File: config.mk
export PLATFORM = asap7
export DESIGN_NAME = pe_os_q_flat
export DESIGN_NICKNAME = d
export VERILOG_FILES = /design/src/rtl/pe_pkg.sv /design/src/rtl/pe_os_q_if.sv /design/src/rtl/pe_os_q_requant.sv /design/src/rtl/pe_os_q.sv /design/src/flat_wrapper.sv
export SDC_FILE = /design/constraint.sdc
export NUM_CORES = 1
export LEC_CHECK = 0
export ABC_AREA = 1
export BUFFER_PORTS_ARGS = -buffer_cell BUFx2_ASAP7_75t_R
export CORE_UTILIZATION = 30
export CORNER = TC
export CTS_CLUSTER_SIZE = 28
export DETAILED_ROUTE_END_ITERATION = 6
export GPL_ROUTABILITY_DRIVEN = 0
export SLEW_MARGIN = 20
export SYNTH_ARGS = -nofsm -noshare
export SYNTH_HDL_FRONTEND = slang
export SYNTH_SLANG_ARGS = --single-unit
File: constraint.sdc
# times in ps, capacitances in fF
create_clock -name clk -period 1370 [get_ports clk]
set_input_delay 205.5 -clock clk [delete_from_list [all_inputs] [get_ports clk]]
set_output_delay 205.5 -clock clk [all_outputs]
set_load 5 [all_outputs]
File: src/rtl/pe_pkg.sv
// Shared constants, FSM state encoding and a default-width round/saturate
// helper for the output-stationary PE family.
package pe_pkg;
  localparam int DATA_W_DEF = 16;
  localparam int FRAC_W_DEF = 8;
  localparam int ACC_W_DEF  = 36;

  localparam int SUM_W_DEF = ACC_W_DEF + 1;
  localparam int SH_W_DEF  = SUM_W_DEF - FRAC_W_DEF;
  localparam logic [SUM_W_DEF-1:0] HALF_DEF = SUM_W_DEF'(1) << (FRAC_W_DEF - 1);

  typedef enum logic [0:0] {
    ST_IDLE = 1'b0,
    ST_ACC  = 1'b1
  } pe_state_t;

  // Returns {saturated, q}: round half up, then clamp to the DATA_W range.
  function automatic logic [DATA_W_DEF:0] sat_round(input logic [ACC_W_DEF-1:0] acc,
                                                    input logic sgn);
    logic [SUM_W_DEF-1:0]             sum;
    logic [SH_W_DEF-1:0]              sh;
    logic [SH_W_DEF-DATA_W_DEF:0]     top;
    sum = {sgn & acc[ACC_W_DEF-1], acc} + HALF_DEF;
    sh  = sum[SUM_W_DEF-1:FRAC_W_DEF];
    top = sh[SH_W_DEF-1:DATA_W_DEF-1];
    if (sgn && top != '0 && top != '1)
      return {1'b1, sh[SH_W_DEF-1], {(DATA_W_DEF-1){~sh[SH_W_DEF-1]}}};
    if (!sgn && top[SH_W_DEF-DATA_W_DEF:1] != '0)
      return {1'b1, {DATA_W_DEF{1'b1}}};
    return {1'b0, sh[DATA_W_DEF-1:0]};
  endfunction
endpackage

File: src/rtl/pe_os_q_if.sv
// Data/valid link between neighbouring PEs; used for the activation,
// weight and result-drain paths.
interface pe_os_q_if
  import pe_pkg::*;
#(
  parameter int DATA_W = DATA_W_DEF
);
  logic [DATA_W-1:0] data;
  logic              valid;

  modport master (output data, valid);
  modport slave  (input  data, valid);
endinterface

File: src/rtl/pe_os_q_requant.sv
// Combinational fixed-point requantiser: round half up by FRAC_W bits and
// saturate into DATA_W, signed or unsigned.
module pe_requant
  import pe_pkg::*;
#(
  parameter int DATA_W = DATA_W_DEF,
  parameter int FRAC_W = FRAC_W_DEF,
  parameter int ACC_W  = ACC_W_DEF,
  parameter bit SIGNED = 1'b0
) (
  input  logic [ACC_W-1:0]  acc,
  output logic [DATA_W-1:0] q,
  output logic              sat
);
  localparam int SUM_W = ACC_W + 1;
  localparam int SH_W  = SUM_W - FRAC_W;
  localparam logic [SUM_W-1:0] HALF = SUM_W'(1) << (FRAC_W - 1);

  logic [SUM_W-1:0]       sum;
  logic [SH_W-1:0]        sh;
  logic [SH_W-DATA_W:0]   top;

  // One extra bit keeps the rounding add from wrapping.
  always_comb begin
    sum = {SIGNED & acc[ACC_W-1], acc} + HALF;
    sh  = sum[SUM_W-1:FRAC_W];
    top = sh[SH_W-1:DATA_W-1];
    q   = sh[DATA_W-1:0];
    sat = 1'b0;
    if (SIGNED) begin
      if (top != '0 && top != '1) begin
        sat = 1'b1;
        q   = {sh[SH_W-1], {(DATA_W-1){~sh[SH_W-1]}}};
      end
    end else if (top[SH_W-DATA_W:1] != '0) begin
      sat = 1'b1;
      q   = '1;
    end
  end
endmodule

File: src/rtl/pe_os_q.sv
// Output-stationary systolic PE: MAC with first/last framing, requantised
// double-buffered result, and a one-register-per-row drain chain.
module pe_os_q
  import pe_pkg::*;
#(
  parameter int DATA_W = DATA_W_DEF,
  parameter int FRAC_W = FRAC_W_DEF,
  parameter int ACC_W  = ACC_W_DEF,
  parameter bit SIGNED = 1'b0
) (
  input  logic      clk,
  input  logic      rst_n,
  input  logic      en,
  pe_os_q_if.slave  act_in,
  input  logic      first_in,
  input  logic      last_in,
  pe_os_q_if.master act_out,
  output logic      first_out,
  output logic      last_out,
  pe_os_q_if.slave  w_in,
  pe_os_q_if.master w_out,
  input  logic      drain,
  pe_os_q_if.slave  res_in,
  pe_os_q_if.master res_out,
  output logic      done,
  output logic      ovf,
  output logic      err
);
  // state   | meaning
  // ST_IDLE | no dot product open; waiting for a first beat
  // ST_ACC  | dot product open; accumulating until the last beat

  pe_state_t           state, state_nxt;
  logic [2*DATA_W-1:0] ax, wx, prod;
  logic [ACC_W-1:0]    prod_ext, base, acc, acc_nxt;
  logic [ACC_W:0]      sum;
  logic [DATA_W-1:0]   q, held, sh;
  logic                fire, capture, acc_ovf, sat, held_v, sh_v, done_q, err_set, ovf_nxt;

  assign fire    = en & act_in.valid & w_in.valid;
  assign capture = fire & last_in;

  always_comb begin
    ax       = {{DATA_W{SIGNED & act_in.data[DATA_W-1]}}, act_in.data};
    wx       = {{DATA_W{SIGNED & w_in.data[DATA_W-1]}}, w_in.data};
    prod     = ax * wx;
    prod_ext = ACC_W'(prod) |
               ((SIGNED & prod[2*DATA_W-1]) ? ({ACC_W{1'b1}} << (2*DATA_W)) : '0);
    base     = first_in ? '0 : acc;
    sum      = {1'b0, base} + {1'b0, prod_ext};
    acc_nxt  = sum[ACC_W-1:0];
    if (SIGNED)
      acc_ovf = (base[ACC_W-1] == prod_ext[ACC_W-1]) && (acc_nxt[ACC_W-1] != base[ACC_W-1]);
    else
      acc_ovf = sum[ACC_W];
  end

  pe_requant #(
    .DATA_W(DATA_W), .FRAC_W(FRAC_W), .ACC_W(ACC_W), .SIGNED(SIGNED)
  ) u_requant (
    .acc(acc_nxt),
    .q  (q),
    .sat(sat)
  );

  always_comb begin
    state_nxt = state;
    if (fire) begin
      if (last_in)
        state_nxt = ST_IDLE;
      else if (first_in || state == ST_ACC)
        state_nxt = ST_ACC;
    end
  end

  // Overwriting an undrained result counts as an overflow.
  assign ovf_nxt = (first_in ? 1'b0 : ovf) | acc_ovf | (last_in & (sat | (held_v & ~drain)));
  assign err_set = (act_in.valid != w_in.valid) | (fire & (state == ST_IDLE) & ~first_in);
  assign sh      = drain ? held   : res_in.data;
  assign sh_v    = drain ? held_v : res_in.valid;
  assign done    = done_q & en;

  always_ff @(posedge clk or negedge rst_n) begin
    if (!rst_n) begin
      state         <= ST_IDLE;
      acc           <= '0;
      held          <= '0;
      held_v        <= 1'b0;
      done_q        <= 1'b0;
      ovf           <= 1'b0;
      err           <= 1'b0;
      act_out.data  <= '0;
      act_out.valid <= 1'b0;
      first_out     <= 1'b0;
      last_out      <= 1'b0;
      w_out.data    <= '0;
      w_out.valid   <= 1'b0;
      res_out.data  <= '0;
      res_out.valid <= 1'b0;
    end else begin
      done_q <= capture;
      if (en) begin
        state         <= state_nxt;
        act_out.data  <= act_in.data;
        act_out.valid <= act_in.valid;
        first_out     <= first_in;
        last_out      <= last_in;
        w_out.data    <= w_in.data;
        w_out.valid   <= w_in.valid;
        res_out.data  <= sh;
        res_out.valid <= sh_v;
        err           <= err | err_set;
        if (fire) begin
          acc <= acc_nxt;
          ovf <= ovf_nxt;
        end
        if (drain)
          held_v <= 1'b0;
        // A capture on the drain edge lands after the old value was taken.
        if (capture) begin
          held   <= q;
          held_v <= 1'b1;
        end
      end
    end
  end
endmodule

File: src/flat_wrapper.sv
// flat-port wrapper written by rule: the top's interface ports become plain ports
module pe_os_q_flat import pe_pkg::*;
#(
  parameter int DATA_W = DATA_W_DEF,
  parameter int FRAC_W = FRAC_W_DEF,
  parameter int ACC_W  = ACC_W_DEF,
  parameter bit SIGNED = 1'b0
)
  (clk, rst_n, en, first_in, last_in, first_out, last_out, drain, done, ovf, err, act_in_data, act_in_valid, act_out_data, act_out_valid, w_in_data, w_in_valid, w_out_data, w_out_valid, res_in_data, res_in_valid, res_out_data, res_out_valid);
  pe_os_q_if #(.DATA_W(DATA_W)) act_in_i ();
  pe_os_q_if #(.DATA_W(DATA_W)) act_out_i ();
  pe_os_q_if #(.DATA_W(DATA_W)) w_in_i ();
  pe_os_q_if #(.DATA_W(DATA_W)) w_out_i ();
  pe_os_q_if #(.DATA_W(DATA_W)) res_in_i ();
  pe_os_q_if #(.DATA_W(DATA_W)) res_out_i ();
  input  logic clk;
  input  logic rst_n;
  input  logic en;
  input  logic first_in;
  input  logic last_in;
  output logic first_out;
  output logic last_out;
  input  logic drain;
  output logic done;
  output logic ovf;
  output logic err;
  input wire logic [$bits(act_in_i.data)-1:0] act_in_data;
  input wire logic [$bits(act_in_i.valid)-1:0] act_in_valid;
  output wire logic [$bits(act_out_i.data)-1:0] act_out_data;
  output wire logic [$bits(act_out_i.valid)-1:0] act_out_valid;
  input wire logic [$bits(w_in_i.data)-1:0] w_in_data;
  input wire logic [$bits(w_in_i.valid)-1:0] w_in_valid;
  output wire logic [$bits(w_out_i.data)-1:0] w_out_data;
  output wire logic [$bits(w_out_i.valid)-1:0] w_out_valid;
  input wire logic [$bits(res_in_i.data)-1:0] res_in_data;
  input wire logic [$bits(res_in_i.valid)-1:0] res_in_valid;
  output wire logic [$bits(res_out_i.data)-1:0] res_out_data;
  output wire logic [$bits(res_out_i.valid)-1:0] res_out_valid;
  assign act_in_i.data = act_in_data;
  assign act_in_i.valid = act_in_valid;
  assign act_out_data = act_out_i.data;
  assign act_out_valid = act_out_i.valid;
  assign w_in_i.data = w_in_data;
  assign w_in_i.valid = w_in_valid;
  assign w_out_data = w_out_i.data;
  assign w_out_valid = w_out_i.valid;
  assign res_in_i.data = res_in_data;
  assign res_in_i.valid = res_in_valid;
  assign res_out_data = res_out_i.data;
  assign res_out_valid = res_out_i.valid;
  pe_os_q #(.DATA_W(DATA_W), .FRAC_W(FRAC_W), .ACC_W(ACC_W), .SIGNED(SIGNED)) u_core (.clk(clk), .rst_n(rst_n), .en(en), .act_in(act_in_i), .first_in(first_in), .last_in(last_in), .act_out(act_out_i), .first_out(first_out), .last_out(last_out), .w_in(w_in_i), .w_out(w_out_i), .drain(drain), .res_in(res_in_i), .res_out(res_out_i), .done(done), .ovf(ovf), .err(err));
endmodule
; ---- Yosys cells after proc, flatten, opt, wreduce, memory -nomap -nowiden
; Cells that the tools add are included.
[totals]
reg_bits = 110
inputBits = 57
word_cells = 53
[classes]
n_eq_ne = 1
reduce_logical = 8
n_mul = 1
addsub = 2
n_bitwise = 16
muxes = 10
[ops]
columns = op, count
row1 = $add 36x32->37, 1
row2 = $add 36x8->37 const B, 1
row3 = $mux 36, 1
row4 = $mul 16x16->32, 1
row5 = $mux 16, 2
row6 = $reduce_bool 13->1, 1
row7 = $and 1x1->1, 8
row8 = $mux 1, 7
row9 = $reduce_and 2->1, 3
row10 = $or 1x1->1, 5
row11 = $reduce_bool 2->1, 2
row12 = $not 1->1, 3
row13 = $reduce_and 3->1, 1
row14 = $logic_or 1x1->1, 1
row15 = $ne 1x1->1, 1

; ---- Logic depth before layout (Yosys ltp)
; Gate-level depths: netlist (run 1).
[depth]
depth_word = 8
mapped_depth = 37
ltp_nobuf = 33

; ---- By module
; A second synthesis (run 1) with hierarchy kept.
[hier_totals]
hier_cells = 2073
area_unflattened_um2 = 237.071
[by_module_without_submodules]
columns = module, area_per_inst_um2, seq_area_each_um2, n_inst, cells_each
row1 = pe_os_q, 215.390, 41.699, 1, 1891
row2 = pe_requant, 21.680, 0.000, 1, 182

; ---- Least setup slack after synthesis (run 1)
; OpenSTA, ideal clock, no wires.
[synth_path]
path_kind = input to register
startpoint = input w_in_data[2]
endpoint = register u_core.held[12]
setup_slack_ps = 252.1
cell_stages = 32
t_arrival_ps = 1091.1
setup_time_ps = 26.8
path_cell_list = BUFx3 -> BUFx2 -> AND2x2 -> FAx1 -> INVx1 -> FAx1 -> NOR2x1 -> FAx1 -> INVx1 -> FAx1 -> INVx1 -> FAx1 -> XOR2x2 -> INVx1 -> NOR2x1 -> AOI21x1 -> OAI21x1 -> AOI21x1 -> OAI21x1 -> XNOR2x2 -> INVx1 -> OAI21x1 -> NOR3x1 -> NAND3x1 -> XOR2x2 -> NOR2x1 -> NAND3x1 -> NOR2x1 -> NAND2x2 -> BUFx12f -> OAI21x1 -> OAI21x1
[synth_between]
elab_chain_cells = 5
[synth_lines]
columns = item, line_no
row1 = "start, declared", flat_wrapper.sv:31  ; input wire logic [$bits(w_in_i.data)-1:0] w_in_data;
row2 = $mul 16x16->32 (*), pe_os_q.sv:46  ; prod = ax * wx;
row3 = $add 36x32->37 (*), pe_os_q.sv:50  ; sum = {1'b0, base} + {1'b0, prod_ext};
row4 = $add 36x8->37 (*), pe_os_q_requant.sv:25  ; sum = {SIGNED & acc[ACC_W-1], acc} + HALF;
row5 = $reduce_bool 13->1, pe_os_q_requant.sv:35  ; end else if (top[SH_W-DATA_W:1] != '0) begin
row6 = $mux 16 (*), pe_os_q_requant.sv:35
row7 = "end signal, assigned", pe_os_q.sv:121  ; held <= q;
row8 = "end, declared", pe_os_q.sv:37  ; logic [DATA_W-1:0] q, held, sh;
; Every way passes the cells marked *; elsewhere a longest branch is shown, timed or not.
; A chain may end at the register's enable or synchronous reset.

; ---- Final worst setup path (run 1)
[layout_path]
startpoint = input act_in_data[1]
endpoint = register u_core.held[4]
[layout_between]
elab_chain_cells = 5
[layout_lines]
columns = item, line_no
row1 = "start, declared", flat_wrapper.sv:27  ; input wire logic [$bits(act_in_i.data)-1:0] act_in_data;
row2 = $mul 16x16->32 (*), pe_os_q.sv:46
row3 = $add 36x32->37 (*), pe_os_q.sv:50
row4 = $add 36x8->37 (*), pe_os_q_requant.sv:25
row5 = $reduce_bool 13->1, pe_os_q_requant.sv:35
row6 = $mux 16 (*), pe_os_q_requant.sv:35
; Marked as above.

==> results of run 1 <==
layer usage:
layer	routed length, µm	up-vias	part of all wire (%)
M1	-	5730	-
M2	2050	9204	42
M3	2300	751	48
M4	394	60	8.1
M5	97	0	2.0
M6	0	0	0
M7	0	-	0
worst max path at each step:
stage | endpoint | slack, ps | cells past startpoint
final | u_core.held[4]$_DFFE_PN0P_ | 175 | 30
after global routing | u_core.held[2]$_DFFE_PN0P_ | 132 | 30
after CTS | u_core.held[4]$_DFFE_PN0P_ | 177 | 29
after detailed placement | u_core.ovf$_DFFE_PN0P_ | 101 | 29
after global placement | u_core.ovf$_DFFE_PN0P_ | 124 | 29
after floorplan | u_core.held[12]$_DFFE_PN0P_ | 252 | 32
synthesized netlist by cell type, types with 7 or more instances:
| cell | count |
|---|---|
| NAND3x1_ASAP7_75t_R | 28 |
| AO21x1_ASAP7_75t_R | 141 |
| NOR2x2_ASAP7_75t_R | 8 |
| NAND2x1_ASAP7_75t_R | 77 |
| FAx1_ASAP7_75t_R | 216 |
| AND2x2_ASAP7_75t_R | 296 |
| OAI21x1_ASAP7_75t_R | 74 |
| DFFASRHQNx1_ASAP7_75t_R | 110 |
| OAI22x1_ASAP7_75t_R | 17 |
| AND3x1_ASAP7_75t_R | 23 |
| AOI21x1_ASAP7_75t_R | 47 |
| NAND2x2_ASAP7_75t_R | 9 |
| OA21x2_ASAP7_75t_R | 7 |
| XOR2x2_ASAP7_75t_R | 126 |
| NOR2x1_ASAP7_75t_R | 211 |
| XNOR2x2_ASAP7_75t_R | 23 |
| BUFx2_ASAP7_75t_R | 77 |
| INVx1_ASAP7_75t_R | 490 |
| NOR3x1_ASAP7_75t_R | 16 |
area by class of cell:
| cell class | instances | share of cell area, % |
|---|---|---|
| clock buffer | 9 | 0.620 |
| tie | 110 | 1.89 |
| sequential | 110 | 16.4 |
| inverter | 497 | 8.61 |
| tap | 258 | 2.96 |
| multi-input combinational | 1353 | 65.0 |
| clock inverter | 7 | 0.780 |
| timing repair buffer | 120 | 3.68 |
kinds of logic (layout without fill, tap and decap cells):
family | Yosys count | in the layout | share of synthesized area (%)
AO/OA/AOI/OAI | 300 | 300 | 13.4
XOR/XNOR | 156 | 156 | 10.6
adder cells (fa/ha/maj) | 218 | 218 | 18.8
buffers and inverters | 584 | 633 | 12.3
flip-flops | 110 | 110 | 17.7
other | 1 | 110 | 0.0185
AND/OR/NAND/NOR | 679 | 679 | 27.2
registers in the layout (all words and copies together) (netlist names):
register,flops
u_core.acc,36
u_core.act_out.data,16
u_core.act_out.valid,1
u_core.done_q,1
u_core.err,1
u_core.first_out,1
u_core.held,16
u_core.held_v,1
u_core.last_out,1
u_core.ovf,1
u_core.res_out.data,16
u_core.res_out.valid,1
u_core.state,1
u_core.w_out.data,16
u_core.w_out.valid,1
critical path, delay by kind of cell:
kind	cells	cell delay, ps
XOR/XNOR	3	122
adder cells (fa/ha/maj)	4	286
AO/OA/AOI/OAI	7	150
AND/OR/NAND/NOR	11	297
buffers and inverters	5	162
stage by stage:
stage / hold slack (ps) / area, µm² / setup slack, ps / util (%)
2_1_floorplan: 53.5 / 241 / 252 / -
3_3_place_gp: 55.2 / 250 / 124 / 32.1
3_5_place_dp: 55.7 / 250 / 101 / 32.1
4_1_cts: 55.0 / 253 / 177 / 32.6
5_1_grt: 57.2 / 254 / 132 / 32.7
6_report: 54.9 / 254 / 175 / 32.7
==> results.txt, run 1 <==
----------------------------------------------------
[Outcome]
  Outcome ... completed

[Floorplanning]
  Die Footprint ... 903 µm²
  Initial Utilization ... 30.3%
  Core area ... 778 µm²
  Die outline width ... 30.0 µm
  Top-Level Pins ... 113
  FP Rows ... 103
  Die Y-Extent ... 30.0 µm

[Worst setup path]
  Depth of the worst register-to-register path ... 27
  Kind of end point of the critical path ... flop
  Maximum fanout along the worst path ... 19
  FF-to-FF Start ... u_core.acc[6]$_DFFE_PN0P_
  FF-to-FF setup slack ... 417 ps
  Slowest cell delay on critical path ... 122 ps
  Startpoint type of the worst setup path ... input port
  Cell with the biggest individual delay on the critical path ... FAx1_ASAP7_75t_R
  Critical path start-end classification ... in -> reg
  Critical path data arrival time ... 1236 ps
  RR Endpoint ... u_core.held[4]$_DFFE_PN0P_
  Cell mode on critical path ... NOR2x1_ASAP7_75t_R
  WP data required ... 1411 ps
  Timing startpoint of the critical path ... act_in_data[1]

[Synth]
  Area of the mapped netlist ... 236 µm²
  Count of state elements after synthesis ... 110
  Cell variety after synth ... 40
  Biggest area contributors in the synthesized netlist ... FAx1_ASAP7_75t_R (19%), DFFASRHQNx1_ASAP7_75t_R (18%), AND2x2_ASAP7_75t_R (11%), INVx1_ASAP7_75t_R (9.1%), XOR2x2_ASAP7_75t_R (8.6%)
  Sequential-to-total area share from yosys stat ... 17.7%
  Yosys top cell by area ... FAx1_ASAP7_75t_R
  Total of warnings raised by yosys ... 1
  Top cell type's share of synthesized area ... 18.7%
  Most used flip-flop cell after synthesis ... DFFASRHQNx1_ASAP7_75t_R
  Async set-or-reset flop fraction in the synthesized netlist ... 100%
  Number of cells produced by synthesis ... 2048
  Mean cell area of the mapped netlist ... 0.115 µm²

[Drt]
  Number of routed nets with antenna violations ... 0
  Sum of routed wire length over all layers ... 4.85 mm
  Via count ... 15.7k
  First-pass iteration count of the detailed router ... 4
  Via-to-Cell Ratio ... 6.39
  Mean routed wirelength per cell ... 1.97 µm
  DRC viols ... 0
  Iteration-0 DRC Markers ... 339

[GRT]
  GR Util All Layers ... 6.70%
  Wire length of the first global-routing pass ... 7.90 mm
  Grt total ovfl ... 0
  M4 global-route usage ... 1.43%
  M3 routing resource usage after global routing ... 12.9%
  Layer with the highest usage ... M2
  Vias in the first global route ... 15.3k
  M2 track demand over resource ... 17.2%
  Pin count of the biggest net entering global routing ... 59

[Cells and area]
  Fraction of layout cells with a size suffix above 1 ... 28.2%
  N_diodes ... 0
  Final-layout fill cell count ... 3676
  Layout overhead on the synthesized area ... 7.70%
  Commonest non-fill, non-tap cell in the layout ... INVx1_ASAP7_75t_R
  Number of nets in the finished design ... 2474
  Total area of multi-input combinational cells ... 165 µm²
  Most used cells in the layout excluding fill and tap cells ... INVx1_ASAP7_75t_R (490), AND2x2_ASAP7_75t_R (296), FAx1_ASAP7_75t_R (216)
  Non-filler cells in the finished layout ... 2464
  Register area ... 41.7 µm²

[Timing]
  Minimum clock period ... 1195 ps
  Slew of the pin with the lowest slew margin ... 212 ps
  Final-layout setup total negative slack ... 0 ps
  RSZ-0062 raised after global routing ... no
  Clock tree skew after final layout ... 8.15 ps
  Headroom to the max-slew limit ... 33.8%
  Total count of max-transition violations in the final report ... 0
  Final hold violations ... 0
  Share of the clock period used by the worst path after layout ... 87.2%
  Highest attainable clock frequency ... 837 MHz
  Final setup violation count ... 0

[CTS]
  TritonCTS clock tree ... built
  Clk sinks ... 110
  Worst skew pair latency ... 66 ps
  Reg clk slew, reported paths ... 23 ps
  Maximum buffer depth of the clock tree ... 2
  Depth of the CTS H-tree ... 3
  Number of buffers inserted by hold repair at cts ... 0
  Master cell of the clock root buffer ... BUFx8_ASAP7_75t_R
  CTS-repair resized insts ... 0
  Number of clock buffers inserted by TritonCTS ... 9
  Post-CTS repair timing setup buffer count ... 0

[Hold path]
  Worst hold stages ... 1
  WHS Endpoint ... u_core.err$_DFFE_PN0P_
  Hold path startpoint ... u_core.err$_DFFE_PN0P_
  Type of the tightest min-delay check ... reg -> reg

[Place]
  Input/output buffers ... 112
  Post-detailed-placement half-perimeter wirelength ... 4.03 mm
  Number of cells after detailed placement ... 2446

[Run]
  Number of maximum-capacitance violations ... 0

----------------------------------------------------
Power of run 1 is not shown: default switching activity piles up to over one toggle a cycle in this logic, so the estimate is an artifact.
==> run 2, diff against run 1 <==
--- a/config.mk
+++ b/config.mk
@@ -17,2 +17,3 @@
 export SYNTH_HDL_FRONTEND = slang
 export SYNTH_SLANG_ARGS = --single-unit
+export TNS_END_PERCENT = 30
==> constraint.sdc (replaced) <==
# times in ps, capacitances in fF
create_clock -name clk -period 1370 [get_ports clk]
set_input_delay 274 -clock clk [delete_from_list [all_inputs] [get_ports clk]]
set_output_delay 274 -clock clk [all_outputs]
set_load 5 [all_outputs]
==> run 2 against run 1 <==
Count of clock-buffer cells in the layout did not move. Die area is the same. Sequential cell count stayed put. Global-route usage hardly changed. Via count about the same. Core utilization about the same. Non-clock buffer count rose by 1. Hold slack better by 0.78 ps. Cell count about the same. Clock skew down 1.7 ps. Final area is essentially flat.
==> results.txt, run 2 (synthesized netlist as in run 1, its figures left out) <==
----------------------------------------------------
[Outcome]
  Outcome ... completed

[Run]
  Number of maximum-capacitance violations ... 0 (unchanged)

[Hold path]
  Worst hold stages ... 1 (unchanged)
  WHS Endpoint ... u_core.held[5]$_DFFE_PN0P_
  Type of the tightest min-delay check ... reg -> reg
  Hold path startpoint ... u_core.held[5]$_DFFE_PN0P_

[Floorplanning]
  Core area ... 778 µm² (unchanged)
  Initial Utilization ... 30.3% (unchanged)
  Die Y-Extent ... 30.0 µm (unchanged)
  FP Rows ... 103 (unchanged)
  Top-Level Pins ... 113 (unchanged)
  Die outline width ... 30.0 µm (unchanged)
  Die Footprint ... 903 µm² (unchanged)

[Drt]
  DRC viols ... 0 (unchanged)
  M4 wire length ... 416 µm (+5.6%)
  Iteration-0 DRC Markers ... 394 (+16%)
  Highest Signal Layer ... M5
  First-pass iteration count of the detailed router ... 4 (unchanged)
  Via-to-Cell Ratio ... 6.38 (-0.12%)
  Via count ... 15.7k (-0.083%)
  Number of routed nets with antenna violations ... 0 (unchanged)
  M3 routed WL ... 2.23 mm (-3.3%)
  Mean routed wirelength per cell ... 1.95 µm (-0.66%)
  Sum of routed wire length over all layers ... 4.82 mm (-0.62%)
  Routed M2 length ... 2.08 mm (+1.2%)

[CTS]
  Number of clock buffers inserted by TritonCTS ... 9 (unchanged)
  CTS-repair resized insts ... 0 (unchanged)
  Maximum buffer depth of the clock tree ... 2 (unchanged)
  TritonCTS clock tree ... built
  Post-CTS repair timing setup buffer count ... 0 (unchanged)
  Worst skew pair latency ... 66 ps (about the same)
  Reg clk slew, reported paths ... 24 ps (about the same)
  Master cell of the clock root buffer ... BUFx8_ASAP7_75t_R
  Depth of the CTS H-tree ... 3 (unchanged)
  Clk sinks ... 110 (unchanged)
  Number of buffers inserted by hold repair at cts ... 0 (unchanged)

[Cells and area]
  Fraction of layout cells with a size suffix above 1 ... 28.3% (+0.033 points)
  Commonest non-fill, non-tap cell in the layout ... INVx1_ASAP7_75t_R
  Register area ... 41.7 µm² (unchanged)
  Most flops, register ... u_core.acc
  Most used cells in the layout excluding fill and tap cells ... INVx1_ASAP7_75t_R (490), AND2x2_ASAP7_75t_R (296), FAx1_ASAP7_75t_R (216)
  Final core occ ... 32.7% (about the same)
  Number of nets in the finished design ... 2475 (+0.040%)
  Total area of multi-input combinational cells ... 165 µm² (unchanged)
  Number of flip-flops in the largest register ... 36 (unchanged)
  Final-layout fill cell count ... 3720 (+1.2%)
  Layout overhead on the synthesized area ... 7.68% (about the same)
  N_diodes ... 0 (unchanged)

[GRT]
  Grt total ovfl ... 0 (unchanged)
  Vias in the first global route ... 15.4k (+0.57%)
  Wire length of the first global-routing pass ... 7.92 mm (+0.33%)
  GR Util All Layers ... 6.75% (+0.048 points)
  Pin count of the biggest net entering global routing ... 90 (+53%)

[Place]
  Input/output buffers ... 112 (unchanged)
  Worst-case setup slack after placement ... 38.5 ps (-62.4 ps)
  Post-detailed-placement half-perimeter wirelength ... 4.03 mm (about the same)

[Timing]
  Final critical-path setup slack ... 107 ps (-68.2 ps)
  Final setup violation count ... 0 (unchanged)
  Total count of max-transition violations in the final report ... 0 (unchanged)
  Share of the clock period used by the worst path after layout ... 92.2% (+5.0 points)
  Highest attainable clock frequency ... 791 MHz (-5.4%)
  Final-layout setup total negative slack ... 0 ps (unchanged)
  Worst-case hold slack ... 55.7 ps (+0.783 ps)
  Final hold violations ... 0 (unchanged)
  Minimum clock period ... 1263 ps (+68.2 ps)
  Headroom to the max-slew limit ... 23.6% (-10 points)
  Slew of the pin with the lowest slew margin ... 244 ps (+32.7 ps)
  RSZ-0062 raised after global routing ... no
  Clock tree skew after final layout ... 6.45 ps (-1.69 ps)

[Worst setup path]
  Maximum fanout along the worst path ... 19 (unchanged)
  FF-to-FF Start ... u_core.acc[6]$_DFFE_PN0P_
  Critical path data arrival time ... 1306 ps (+70 ps)
  Depth of the worst register-to-register path ... 27 (unchanged)
  Kind of end point of the critical path ... flop
  FF-to-FF setup slack ... 419 ps (+2 ps)
  Cell mode on critical path ... NOR2x1_ASAP7_75t_R
  Slowest cell delay on critical path ... 122 ps (about the same)
  Critical path start-end classification ... in -> reg
  WP data required ... 1413 ps (+2 ps)
  Cell with the biggest individual delay on the critical path ... FAx1_ASAP7_75t_R
  Startpoint type of the worst setup path ... input port
  RR Endpoint ... u_core.held[10]$_DFFE_PN0P_

----------------------------------------------------
-- run 2: changes by cell type in the layout (fill, tap and decap cells not counted), sizes merged --
cell,previous run,this run
BUF,129,130
CKINVDC,5,4
INV,499,500
-- run 2: worst max path at each step --
stage,end,cells past startpoint,slack [ps],from
floorplan,u_core.held[12]$_DFFE_PN0P_,32,184,w_in_data[2]
detailed placement,u_core.held[2]$_DFFE_PN0P_,30,39,w_in_data[2]
global placement,u_core.held[2]$_DFFE_PN0P_,29,62,w_in_data[2]
CTS,u_core.held[3]$_DFFE_PN0P_,30,115,w_in_data[2]
finish,u_core.held[10]$_DFFE_PN0P_,30,107,w_in_data[2]
global route,u_core.held[8]$_DFFE_PN0P_,30,63,w_in_data[2]
-- run 2: cell type report --
cell class / count / area share [%]
clock inverter: 7 / 0.706
clock buffer: 9 / 0.620
timing repair buffer: 121 / 3.74
sequential: 110 / 16.4
tie: 110 / 1.89
multi-input combinational: 1353 / 65.1
tap: 258 / 2.96
inverter: 497 / 8.61
-- run 2: critical path, delay by kind of cell --
family,cells,cell delay [ps]
XOR/XNOR,3,105
buffers and inverters,4,136
adder cells (fa/ha/maj),4,300
AND/OR/NAND/NOR,11,290
AO/OA/AOI/OAI,8,185
-- run 2: layer usage --
| layer | track usage [%] | vias to the layer above |
|---|---|---|
| M7 | 0 | - |
| M6 | 0 | 0 |
| M5 | 1.29 | 0 |
| M4 | 1.52 | 66 |
| M3 | 12.7 | 755 |
| M2 | 17.6 | 9169 |
| M1 | - | 5742 |
-- run 2: per-stage QoR --
| step | instances | area, µm² |
|---|---|---|
| finish | 2465 | 254 |
| global route | 2465 | 254 |
| CTS | 2463 | 253 |
| detailed placement | 2447 | 250 |
| global placement | 2447 | 250 |
| floorplan | 2157 | 241 |
Power of run 2 is left out for the same reason.
==> run 3, diff against run 2 <==
--- a/config.mk
+++ b/config.mk
@@ -6,5 +6,4 @@
 export NUM_CORES = 1
 export LEC_CHECK = 0
-export ABC_AREA = 1
 export BUFFER_PORTS_ARGS = -buffer_cell BUFx2_ASAP7_75t_R
 export CORE_UTILIZATION = 30
@@ -13,4 +12,5 @@
 export DETAILED_ROUTE_END_ITERATION = 6
 export GPL_ROUTABILITY_DRIVEN = 0
+export GPL_TIMING_DRIVEN = 0
 export SLEW_MARGIN = 20
 export SYNTH_ARGS = -nofsm -noshare
==> constraint.sdc (replaced) <==
# times in ps, capacitances in fF
create_clock -name clk -period 1370 [get_ports clk]
set_input_delay 274 -clock clk [delete_from_list [all_inputs] [get_ports clk]]
set_output_delay 274 -clock clk [all_outputs]
set_load 0.5 [all_outputs]
==> run 3 against run 2 <==
First-iteration DRC count decreased by 21%. Sequential share of layout area fell by 0.66 points. Register-to-register slack worse by 44 ps. Cell count grew 4.4%. Critical path depth is 2 higher.
==> results.txt, run 3 <==
----------------------------------------------------
[CTS]
  Maximum buffer depth of the clock tree ... 2 (unchanged)
  Clk sinks ... 110 (unchanged)
  Reg clk slew, reported paths ... 22 ps (-2 ps)
  Number of clock buffers inserted by TritonCTS ... 9 (unchanged)
  Number of buffers inserted by hold repair at cts ... 0 (unchanged)
  CTS-repair resized insts ... 0 (unchanged)
  Worst skew pair latency ... 63 ps (-3 ps)
  TritonCTS clock tree ... built
  Master cell of the clock root buffer ... BUFx8_ASAP7_75t_R
  Depth of the CTS H-tree ... 3 (unchanged)

[Worst setup path]
  WP data required ... 1412 ps (about the same)
  Kind of end point of the critical path ... flop
  RR Endpoint ... u_core.held[14]$_DFFE_PN0P_
  Kind of cell with the highest combined delay on the critical path ... simple AND/OR/NAND/NOR gates
  Timing startpoint of the critical path ... act_in_data[0]
  Critical path start-end classification ... in -> reg
  WP depth ... 32 (+6.7%)
  Startpoint type of the worst setup path ... input port
  Cell with the biggest individual delay on the critical path ... FAx1_ASAP7_75t_R
  Maximum fanout along the worst path ... 10 (-9)
  Worst Setup EP ... u_core.held[14]$_DFFE_PN0P_
  FF-to-FF Start ... u_core.acc[5]$_DFFE_PN0P_
  Total buffers and inverters traversed by the critical path ... 9 (+5)
  Slowest cell delay on critical path ... 71 ps (-52 ps)
  Depth of the worst register-to-register path ... 24 (-11%)
  FF-to-FF setup slack ... 375 ps (-44 ps)
  Critical path data arrival time ... 1377 ps (+71 ps)

[Floorplanning]
  FP Rows ... 104 (+0.97%)
  Die outline width ... 30.2 µm (+0.69%)
  Initial Utilization ... 30.2% (-0.083 points)
  Die Y-Extent ... 30.2 µm (+0.69%)
  Core area ... 792 µm² (+1.8%)
  Die Footprint ... 915 µm² (+1.4%)
  Top-Level Pins ... 113 (unchanged)

[Timing]
  RSZ-0062 raised after global routing ... no
  Final hold violations ... 0 (unchanged)
  Total count of max-transition violations in the final report ... 0 (unchanged)
  Highest attainable clock frequency ... 749 MHz (-5.3%)
  Minimum clock period ... 1335 ps (+71.3 ps)
  Slew of the pin with the lowest slew margin ... 140 ps (-104 ps)
  Clock tree skew after final layout ... 5.19 ps (-1.26 ps)
  Share of the clock period used by the worst path after layout ... 97.4% (+5.2 points)
  Final setup violation count ... 0 (unchanged)
  Headroom to the max-slew limit ... 56.2% (+33 points)

[Cells and area]
  Number of flip-flops in the largest register ... 36 (unchanged)
  Most used cells in the layout excluding fill and tap cells ... INVx1_ASAP7_75t_R (459), AND2x2_ASAP7_75t_R (284), FAx1_ASAP7_75t_R (216)
  Fraction of layout cells with a size suffix above 1 ... 36.6% (+8.3 points)
  Final core occ ... 33.4% (+0.79 points)
  Layout overhead on the synthesized area ... 10.6%
  Commonest non-fill, non-tap cell in the layout ... INVx1_ASAP7_75t_R
  N_diodes ... 0 (unchanged)
  Post-route cell area ... 265 µm² (+4.2%)
  Most flops, register ... u_core.acc
  Number of nets in the finished design ... 2580 (+4.2%)
  Non-filler cells in the finished layout ... 2573 (+4.4%)

[Run]
  Number of maximum-capacitance violations ... 0 (unchanged)

[Synth]
  Count of state elements after synthesis ... 110 (unchanged)
  Area of the mapped netlist ... 239 µm² (+1.5%)
  Total of warnings raised by yosys ... 1 (unchanged)
  Yosys top cell by area ... FAx1_ASAP7_75t_R
  Number of cells produced by synthesis ... 2066 (+0.88%)
  Biggest area contributors in the synthesized netlist ... FAx1_ASAP7_75t_R (18%), DFFASRHQNx1_ASAP7_75t_R (17%), AND2x2_ASAP7_75t_R (10%), INVx1_ASAP7_75t_R (8.4%), NOR2x1_ASAP7_75t_R (5.3%)
  Most used flip-flop cell after synthesis ... DFFASRHQNx1_ASAP7_75t_R
  Post-synth top cells ... INVx1_ASAP7_75t_R (459), AND2x2_ASAP7_75t_R (284), FAx1_ASAP7_75t_R (216), NOR2x1_ASAP7_75t_R (145), DFFASRHQNx1_ASAP7_75t_R (110)
  Async set-or-reset flop fraction in the synthesized netlist ... 100% (unchanged)
  Mean cell area of the mapped netlist ... 0.116 µm² (+0.59%)
  Sequential-to-total area share from yosys stat ... 17.4% (-0.26 points)
  Cell variety after synth ... 44 (+10%)
  Most numerous cell in the Yosys netlist ... INVx1_ASAP7_75t_R
  Top cell type's share of synthesized area ... 18.4% (-0.27 points)

[GRT]
  Vias in the first global route ... 16.6k (+8.1%)
  Pin count of the biggest net entering global routing ... 42 (-53%)
  GR Util All Layers ... 7.86% (+1.1 points)
  Wire length of the first global-routing pass ... 9.13 mm (+15%)
  Grt total ovfl ... 0 (unchanged)

[Outcome]
  Outcome ... completed

[Drt]
  Via-to-Cell Ratio ... 6.84 (+7.2%)
  Mean routed wirelength per cell ... 2.30 µm (+18%)
  DRC viols ... 0 (unchanged)
  Sum of routed wire length over all layers ... 5.92 mm (+23%)
  Iteration-0 DRC Markers ... 312 (-21%)
  Via count ... 17.6k (+12%)
  First-pass iteration count of the detailed router ... 6 (+2)
  Number of routed nets with antenna violations ... 0 (unchanged)

[Hold path]
  Worst hold stages ... 1 (unchanged)
  Type of the tightest min-delay check ... reg -> reg

[Place]
  Area after DPL ... 260 µm² (+4.0%)
  Number of cells after detailed placement ... 2541 (+3.8%)
  Input/output buffers ... 103 (-8.0%)
  Post-detailed-placement half-perimeter wirelength ... 5.03 mm (+25%)

----------------------------------------------------
-- run 3: logic make-up after synthesis --
| kind of cell | synth area share [%] |
|---|---|
| flops | 17.4 |
| buf+inv | 11.3 |
| simple gates | 27.6 |
| fa+ha+maj | 20.5 |
| xor+xnor | 8.93 |
| other cells | 0.0183 |
| compound gates | 14.3 |
-- run 3: worst min-delay path by stage --
stage	start	endpoint	slack [ps]
finish	u_core.err$_DFFE_PN0P_	u_core.err$_DFFE_PN0P_	57
global route	u_core.err$_DFFE_PN0P_	u_core.err$_DFFE_PN0P_	59
global placement	u_core.err$_DFFE_PN0P_	u_core.err$_DFFE_PN0P_	57
detailed placement	u_core.err$_DFFE_PN0P_	u_core.err$_DFFE_PN0P_	58
CTS	u_core.err$_DFFE_PN0P_	u_core.err$_DFFE_PN0P_	57
floorplan	u_core.err$_DFFE_PN0P_	u_core.err$_DFFE_PN0P_	54
-- run 3: cell type report --
| cell class | count | area (µm²) |
|---|---|---|
| multi-input combinational | 1403 | 171 |
| fill | 3807 | 527 |
| buffer | 92 | 6.94 |
| inverter | 460 | 20.2 |
| tie | 110 | 4.81 |
| sequential | 110 | 41.7 |
| clock buffer | 9 | 1.57 |
| timing repair buffer | 121 | 9.75 |
| tap | 261 | 7.61 |
| clock inverter | 7 | 1.62 |
-- run 3: through the flow --
| step | setup TNS [ps] | worst slack [ps] | hold slack (ps) |
|---|---|---|---|
| after floorplan | 0 | 45.6 | 53.5 |
| after global placement | -1514 | -105 | 57.1 |
| after detailed placement | -1728 | -118 | 57.5 |
| after CTS | 0 | 9.43 | 57.0 |
| after global routing | 0 | 6.03 | 58.9 |
| final | 0 | 35.3 | 57.0 |
-- run 3: routing by layer --
layer	share of wire [%]	wire length (µm)	track usage, %
M2	38	2260	19.0
M3	48	2850	15.6
M4	12	732	2.81
M5	1.1	68	0.842
M6	0	0	0
M7	0	0	0
-- run 3: timing repair --
item,CTS,global route
setup buffers,7,9
pin swaps,4,4
setup endpoints to repair,17,17
endpoints found under the hold margin,0,0
Power of run 3 is left out for the same reason.
